`src/rtl/control_sequencer_pkg.sv`:
```
// Shared definitions for the control sequencer: opcodes, control-word bit
// positions, microstep count and per-opcode instruction lengths.
package control_sequencer_pkg;

   // Opcodes (instruction register upper nibble)
   localparam logic [3:0] OpNop = 4'h0;
   localparam logic [3:0] OpLda = 4'h1;
   localparam logic [3:0] OpAdd = 4'h2;
   localparam logic [3:0] OpSub = 4'h3;
   localparam logic [3:0] OpSta = 4'h4;
   localparam logic [3:0] OpLdi = 4'h5;
   localparam logic [3:0] OpJmp = 4'h6;
   localparam logic [3:0] OpJc  = 4'h7;
   localparam logic [3:0] OpJz  = 4'h8;
   localparam logic [3:0] OpOut = 4'hE;
   localparam logic [3:0] OpHlt = 4'hF;

   // Control word bit positions (active high)
   localparam int unsigned CwHlt = 15;
   localparam int unsigned CwMi  = 14;
   localparam int unsigned CwRi  = 13;
   localparam int unsigned CwRo  = 12;
   localparam int unsigned CwIo  = 11;
   localparam int unsigned CwIi  = 10;
   localparam int unsigned CwAi  = 9;
   localparam int unsigned CwAo  = 8;
   localparam int unsigned CwEo  = 7;
   localparam int unsigned CwSu  = 6;
   localparam int unsigned CwBi  = 5;
   localparam int unsigned CwOi  = 4;
   localparam int unsigned CwCe  = 3;
   localparam int unsigned CwCo  = 2;
   localparam int unsigned CwJ   = 1;
   localparam int unsigned CwFi  = 0;

   // Microsteps per instruction slot and the last step index
   localparam int unsigned NumSteps = 5;
   localparam logic [2:0]  LastStep = 3'(NumSteps - 1);

   // Instruction length in steps, indexed by opcode (flag independent)
   localparam logic [15:0][2:0] InstrLen = {
      3'd3, 3'd3, 3'd3, 3'd3, 3'd3, 3'd3, 3'd3, 3'd3,  // F..8
      3'd3, 3'd3, 3'd3, 3'd4, 3'd5, 3'd5, 3'd4, 3'd3   // 7..0
   };

   // Sequencer run state
   typedef enum logic [1:0] {
      StStart,  // first clock after reset: hold fetch step
      StRun,
      StHalt
   } seq_state_e;

endpackage

```
`src/rtl/microcode_rom.sv`:
```
// Combinational microcode: (opcode, step, flags) -> control word.
module microcode_rom
   import control_sequencer_pkg::*;
(
   input  logic [3:0]  opcode_i,
   input  logic [2:0]  step_i,
   input  logic        carry_flag_i,
   input  logic        zero_flag_i,
   output logic [15:0] control_word_o
);

   // Decode the control word for the current step
   always_comb begin
      control_word_o = '0;
      case (step_i)
         3'd0: begin
            control_word_o[CwCo] = 1'b1;
            control_word_o[CwMi] = 1'b1;
         end
         3'd1: begin
            control_word_o[CwRo] = 1'b1;
            control_word_o[CwIi] = 1'b1;
            control_word_o[CwCe] = 1'b1;
         end
         default: begin
            case (opcode_i)
               OpNop: ;
               OpLda: begin
                  if (step_i == 3'd2) begin
                     control_word_o[CwIo] = 1'b1;
                     control_word_o[CwMi] = 1'b1;
                  end else if (step_i == 3'd3) begin
                     control_word_o[CwRo] = 1'b1;
                     control_word_o[CwAi] = 1'b1;
                  end
               end
               OpAdd, OpSub: begin
                  if (step_i == 3'd2) begin
                     control_word_o[CwIo] = 1'b1;
                     control_word_o[CwMi] = 1'b1;
                  end else if (step_i == 3'd3) begin
                     control_word_o[CwRo] = 1'b1;
                     control_word_o[CwBi] = 1'b1;
                  end else if (step_i == 3'd4) begin
                     control_word_o[CwEo] = 1'b1;
                     control_word_o[CwAi] = 1'b1;
                     control_word_o[CwFi] = 1'b1;
                     control_word_o[CwSu] = (opcode_i == OpSub);
                  end
               end
               OpSta: begin
                  if (step_i == 3'd2) begin
                     control_word_o[CwIo] = 1'b1;
                     control_word_o[CwMi] = 1'b1;
                  end else if (step_i == 3'd3) begin
                     control_word_o[CwAo] = 1'b1;
                     control_word_o[CwRi] = 1'b1;
                  end
               end
               OpLdi: begin
                  if (step_i == 3'd2) begin
                     control_word_o[CwIo] = 1'b1;
                     control_word_o[CwAi] = 1'b1;
                  end
               end
               OpJmp, OpJc, OpJz: begin
                  // Conditional jumps look at the flags only in step 2
                  if ((step_i == 3'd2) &&
                      ((opcode_i == OpJmp) ||
                       ((opcode_i == OpJc) && carry_flag_i) ||
                       ((opcode_i == OpJz) && zero_flag_i))) begin
                     control_word_o[CwIo] = 1'b1;
                     control_word_o[CwJ]  = 1'b1;
                  end
               end
               OpOut: begin
                  if (step_i == 3'd2) begin
                     control_word_o[CwAo] = 1'b1;
                     control_word_o[CwOi] = 1'b1;
                  end
               end
               OpHlt: begin
                  if (step_i == 3'd2) begin
                     control_word_o[CwHlt] = 1'b1;
                  end
               end
               default: ;  // 1001-1101 behave as NOP
            endcase
         end
      endcase
   end

endmodule

```
`src/rtl/control_sequencer.sv`:
```
// Microstep sequencer: step counter, halt latch and wrap logic around the
// microcode ROM.
module control_sequencer
   import control_sequencer_pkg::*;
#(
   parameter bit EARLY_EXIT = 1'b1
) (
   input  logic        clk,
   input  logic        n_clear,
   input  logic [3:0]  opcode,
   input  logic        carry_flag,
   input  logic        zero_flag,
   output logic [15:0] control_word,
   output logic [2:0]  step,
   output logic        halted
);

   seq_state_e  state_q, state_d;
   logic [2:0]  step_q, step_d;
   logic [2:0]  last_step;
   logic [15:0] rom_cw;

   microcode_rom u_rom (
      .opcode_i       (opcode),
      .step_i         (step_q),
      .carry_flag_i   (carry_flag),
      .zero_flag_i    (zero_flag),
      .control_word_o (rom_cw)
   );

   // Last step index of the current instruction
   always_comb begin
      last_step = EARLY_EXIT ? (InstrLen[opcode] - 3'd1) : LastStep;
   end

   // Next state: hold after reset, advance/wrap while running, freeze on HLT
   always_comb begin
      state_d = state_q;
      step_d  = step_q;
      case (state_q)
         StStart: state_d = StRun;
         StRun: begin
            if (rom_cw[CwHlt]) begin
               state_d = StHalt;
            end else if (step_q == last_step) begin
               step_d = '0;
            end else begin
               step_d = step_q + 3'd1;
            end
         end
         StHalt: ;
         default: begin
            state_d = StStart;
            step_d  = '0;
         end
      endcase
   end

   // State registers with asynchronous clear
   always_ff @(posedge clk or negedge n_clear) begin
      if (!n_clear) begin
         state_q <= StStart;
         step_q  <= '0;
      end else begin
         state_q <= state_d;
         step_q  <= step_d;
      end
   end

   // Output word: clear forces zero immediately, halt forces HLT only
   always_comb begin
      control_word = '0;
      if (!n_clear) begin
         control_word = '0;
      end else if (state_q == StHalt) begin
         control_word[CwHlt] = 1'b1;
      end else begin
         control_word = rom_cw;
      end
   end

   assign step   = step_q;
   assign halted = (state_q == StHalt);

endmodule

```
`config.mk`:
```
export PLATFORM = ihp-sg13g2
export DESIGN_NAME = control_sequencer
export DESIGN_NICKNAME = d
export VERILOG_FILES = /design/src/rtl/control_sequencer_pkg.sv /design/src/rtl/microcode_rom.sv /design/src/rtl/control_sequencer.sv
export SDC_FILE = /design/constraint.sdc
export NUM_CORES = 1
export LEC_CHECK = 0
export BUFFER_PORTS_ARGS = -buffer_cell sg13g2_buf_2
export CAP_MARGIN = 40
export CORE_AREA = 20 20 83 86
export CTS_CLUSTER_DIAMETER = 30
export DETAILED_ROUTE_END_ITERATION = 12
export DIE_AREA = 0 0 103 106
export PLACE_DENSITY_LB_ADDON = 0.1
export SLEW_MARGIN = 15
export SYNTH_ARGS = -nofsm -noshare
export SYNTH_HDL_FRONTEND = slang
export SYNTH_HIERARCHICAL = 1
export SYNTH_SLANG_ARGS = --single-unit
export TNS_END_PERCENT = 10
```
`constraint.sdc`:
```
create_clock -name clk -period 2.92 [get_ports clk]
set_input_delay 0 -clock clk [delete_from_list [all_inputs] [get_ports clk]]
set_output_delay 0 -clock clk [all_outputs]
set_load 0.005 [all_outputs]
```
* Word level (Yosys, flattened, before mapping) *
Memories as Yosys holds them, arrays and structs flattened.
Index checks and enable logic that the tools add are counted.

operators by class
  $lt $le $gt $ge = 1
  muxes and demuxes = 39
  add/subtract/negate cells = 2
  equal/unequal tests = 19
  reduce and logical (&&, ||, !) cells = 16
  bitwise logic cells = 2

operators with widths
  operator                                                     count
  2-to-1 mux 1 bit                                             20
  equality test 4 x 3 -> 1 bit (second input constant)         4
  2-to-1 mux 16 bit                                            1
  2-to-1 mux 15 bit                                            1
  2-to-1 mux 3 bit                                             5
  equality test 4 bit (second input constant)                  3
  equality test 4 x 2 -> 1 bit (second input constant)         2
  2-to-1 mux 2 bit                                             4
  one-hot mux 1 bit (2 select lines)                           4
  equality test 3 x 2 -> 1 bit (second input constant)         2
  2-to-1 mux 6 bit                                             1
  one-hot mux 2 bit (3 select lines)                           1
  one-hot mux 3 bit (2 select lines)                           1
  OR reduction 2 bit                                           3
  OR reduction 3 bit                                           2
  less-than comparator 4 x 5 -> 1 bit (second input constant)  1
  OR reduction 5 bit                                           1
  equality test 4 x 1 -> 1 bit (second input constant)         1
  != test 2 bit (second input constant)                        2
  AND reduction 2 bit                                          2
  OR reduction 4 bit                                           1
  adder 3 x 1 -> 3 bit (second input constant)                 1
  equality test 3 x 1 -> 1 bit (second input constant)         1
  equality test 3 bit                                          1
  other kinds (10)                                             14

storage, ports and cells
  bits in read-only memories = 48
  flip-flop bits (word level) = 5
  input bits = 8
  word-level logic and storage cells = 82
  output and inout bits = 20
  memories = 1

memories
  name             depth  width  rd ports  clocked after Yosys merged registers in  write ports  RTL line                 source
  (no name shown)  16     3      1         0                                        0            control_sequencer.sv:33  last_step = EARLY_EXIT ? (InstrLen[opcode] - 3'd1) : LastStep;

* Depth between registers and ports, before layout *
  depth in word-level cells = 10
  gate-level depth with buffers = 8
  depth with buffers taken out = 8

* Cells and area by module *
The synthesis kept the hierarchy.

modules (own cells, without submodules)
  module             cells each  sequential area each (um^2)  times used  area each (um^2)
  control_sequencer  56          244.9                        1           756.6
  microcode_rom      46          0.0                          1           417.2

* Worst setup path before layout *
OpenSTA, ideal clock, no wires.

  path kind = flip-flop to flip-flop
  start = register step_q[1], in the netlist step[1]
  end = register step_q[2], in the netlist step[2]
  stages on the path, launching flop included = 9
  slack = 1.729 ns
  arrival = 1.053 ns
  required time = 2.782 ns
  setup time = 0.138 ns
  buffers on the path = 0
  period minus slack after synthesis = 1.191 ns
  cell sequence = dfrbpq_1 > nand2b_1 > nor2_2 > nand4_1 > nor2_1 > nand2b_1 > nand4_1 > xor2_1 > a221oi_1

between the ends
  longest elaborated chain between the ends = 6
  elaborated cells on any way between the ends = 14
  those cells by class = add/sub (1); eq/ne (4); mux (6); reduce/logical (3)

RTL lines
  what                               RTL line                 source
  start: declaration                 control_sequencer.sv:19  logic [2:0] step_q, step_d;
  start signal: assignment           control_sequencer.sv:66  step_q <= step_d;
  equality test 3 x 2 -> 1 bit       microcode_rom.sv:83      if (step_i == 3'd2) begin
  2-to-1 mux 1 bit                   microcode_rom.sv:83
  2-to-1 mux 1 bit                   microcode_rom.sv:26      case (opcode_i)
  2-to-1 mux 1 bit (*)               microcode_rom.sv:15      case (step_i)
  net rom_cw[15]                     control_sequencer.sv:21  logic [15:0] rom_cw;
  != test 2 bit (no line) (*)        -
  AND reduction 2 bit (no line) (*)  -

Mark *: on every way through the listed nets, which the timed path passes. The rest lies on a longest branch. The select of a mux whose other input is x is not followed.
A chain may end at the register's enable or synchronous reset.

* Worst setup path after layout *
Same ends and word-level chain as after synthesis.

==> impl_metrics.toml <==
[run_status]
status = "finished clean"

[detailed_routing]
drt_iter0_markers = 27
dr.pass1.iters = 4
final_antenna_net_count = 0
routed_wirelength_um = 3020
wl_per_cell_um = 21.5
via_count = 767
wl_metal4_um = 17
top_layer_used = "Metal4"
avgViaCountPerCell = 5.48
metal2Wirelength_um = 1490
drc = 0
wl_metal3_um = 1500

[power]
power_frac_comb_pct = 53.0
ir_drop_mv = 1.12
p_seq_share_pct = 36.8
cellInternalPower_mw = 0.241
power.density_nw_per_um2 = 254
p_sw_share_pct = 36.6
p_leak_nw = 144
p_switching_mw = 0.139
clockPowerShare_pct = 10.2

[worst_setup_path]
slowest_delay_ps = 250
critical_path_buf_inv_count = 0
cp_top_family = "simple AND/OR/NAND/NOR gates"
critPathCaptureType = "flop"
cpMaxStageDelayCell = "dfrbpq_1"
crit_required_ps = 2930
critPathKind = "flop to flop"
path_cells = "nand2b_1 -> nor2_2 -> nand4_1 -> nor2_1 -> nand2b_1 -> nand4_1 -> xor2_1 -> a221oi_1"
worst_setup_path_start_kind = "flop"
arrival_ps = 1350
path_max_fanout = 7

[synthesis]
yosys_warnings = 4
ys_types = 27
syn-cell-area_um2 = 1170
synth_cells = 102
syn-mean-instance-area_um2 = 11.5
ys_ff_latch = 5
synthesis.nets = 110
synth_seq_area_share_pct = 20.9

[clocking]
clockBufferDepth = 2
cts_tree = "done"
cts_max_level = 1
clk_pin_slew_worst_paths_ps = 40
postCtsHoldBufs = 0
clock_sinks = 5
clock-root-buffer = "buf_2"
postCtsSetupBuffers = 0
clk_latency_ps = 140
cts_buffers = 3
cts_resized = 0

[global_route]
gr-total-overflow = 0
grt_start_max_net_pins = 9
grt_pass1_vias = 789
grt_util_all_layers_pct = 3.87
grt_pass1_wl_um = 4670
antenna_found_initial = 0

[timing]
hold_slack_ps = 83.7
timing.final.crit_share_pct = 45.9
drv_fanout = 0
finalCriticalPeriod_ps = 1340
timing.slew.headroom_pct = 91.1
finalClockSkew_ps = 0.571
setup_viol = 0
hold_violations = 0
fin_ws_ps = 1580
tns_ps = 0
rsz0062_at_grt = "no"
slew_violations = 0
fmax_mhz = 747
tightest_slew_ps = 222

[placed_design]
gp_congestion = 0.530
place_ws_ps = 1610
port_buffers = 27
hpwl_um = 2490

[final_layout]
final_util_pct = 39.6
finalNetCount = 149
antenna_cells = 0
area_growth_pct = 27.4
drive_above_1_share_pct = 26.4

[die]
start_util_pct = 31.1
core_um2 = 3770
die-area_um2 = 10900
die_w_um = 103
taps = 0
fp.dieH_um = 106
ios = 28
row_count = 16

[run]
cap_violations = 0

[worst_hold_path]
hold_class = "primary input to async pin"
## Yosys cell counts
cell      count  area (um2)
buf_1         2        14.5
a21oi_1       4        36.3
nand2_1       5        36.3
nor4_2        1        21.8
a21o_1        2        25.4
dfrbpq_1      5         245
xor2_1        2        29.0
and2_1       16         145
a22oi_1       3        32.5
nand3_1       5        45.4
xnor2_1       4        58.1
buf_4         1        14.5
nor4_1        2        21.8
nor2b_2       3        38.1
a221oi_1      2        29.0
nor2b_1       3        27.2
nor2_2        1        10.9
inv_1         7        38.1
or2_1         3        27.2
inv_2         1        7.26
nand4_1       2        21.8
nand2b_1      4        36.3
nor3_1        9        81.6
or4_1         1        14.5
inv_4         1        10.9
nor2_1        7        50.8
o21ai_1       6        54.4
## through the flow
step | cells | instance area, um2 | total power, mW
after floorplan | 102 | 1170 | 0.269
after global placement | 136 | 1460 | 0.345
after detailed placement | 136 | 1460 | 0.343
after CTS | 140 | 1500 | 0.383
after global routing | 140 | 1500 | 0.413
final | 140 | 1500 | 0.380
## layer usage
metal | vias up | track usage, %
Metal3 | 4 | 7.04
Metal2 | 339 | 8.64
Metal4 | 0 | 0
Metal5 | - | 0
Metal1 | 424 | -
## path summary, 6_finish.rpt
| kind | from | endpoint | cells past startpoint | slack, ps |
|---|---|---|---|---|
| max in group asynchronous | n_clear | step[0] | 1 | 2820 |
| min in group clk | opcode[1] | state_q[0] | 4 | 230 |
| max reg2reg | step[1] | step[2] | 8 | 1580 |
| min | n_clear | step[1] | 1 | 80 |
| min reg2reg | state_q[1] | state_q[0] | 1 | 330 |
| max | step[1] | step[2] | 8 | 1580 |
## cells by family after synthesis
kind of cell    after synthesis  share of synthesized area (%)
simple gates                 62                           49.3
compound gates               17                           15.1
buf+inv                      12                           7.26
xor+xnor                      6                           7.42
flops                         5                           20.9
## state kept, by name (all words and copies together), names as in the netlist
name,cells
step,3
state_q,2
## cell type report
cell class / instances / area (um2)
fillers: 271 / 2280
multi-input cells: 85 / 844
repair buffers: 37 / 318
flip-flops and latches: 5 / 245
inverters: 9 / 56.2
clock buffers: 3 / 27.2
clock inverters: 1 / 5.44
## power groups by stage
stage / logic (mW) / registers (mW) / clock network, mW
6_report: 0.201 / 0.140 / 0.0389
5_1_grt: 0.226 / 0.143 / 0.0437
4_1_cts: 0.203 / 0.140 / 0.0400
3_5_place_dp: 0.202 / 0.141 / 0
3_3_place_gp: 0.203 / 0.141 / 0
2_1_floorplan: 0.116 / 0.152 / 0
## cells in the final DEF (no fill, tap or decap)
cell      count
nor2_1        7
nor2_2        1
a221oi_1      2
or4_1         1
xnor2_1       4
a22oi_1       3
nand4_1       2
nor3_1        9
inv_1         8
nor4_1        2
inv_2         1
nand3_1       5
nor4_2        1
a21oi_1       4
or2_1         3
buf_2        30
and2_1       16
nor2b_2       3
nand2b_1      4
inv_4         1
a21o_1        2
buf_1        10
nand2_1       5
nor2b_1       3
xor2_1        2
o21ai_1       6
dfrbpq_1      5
(Power assumes the default switching activity.)
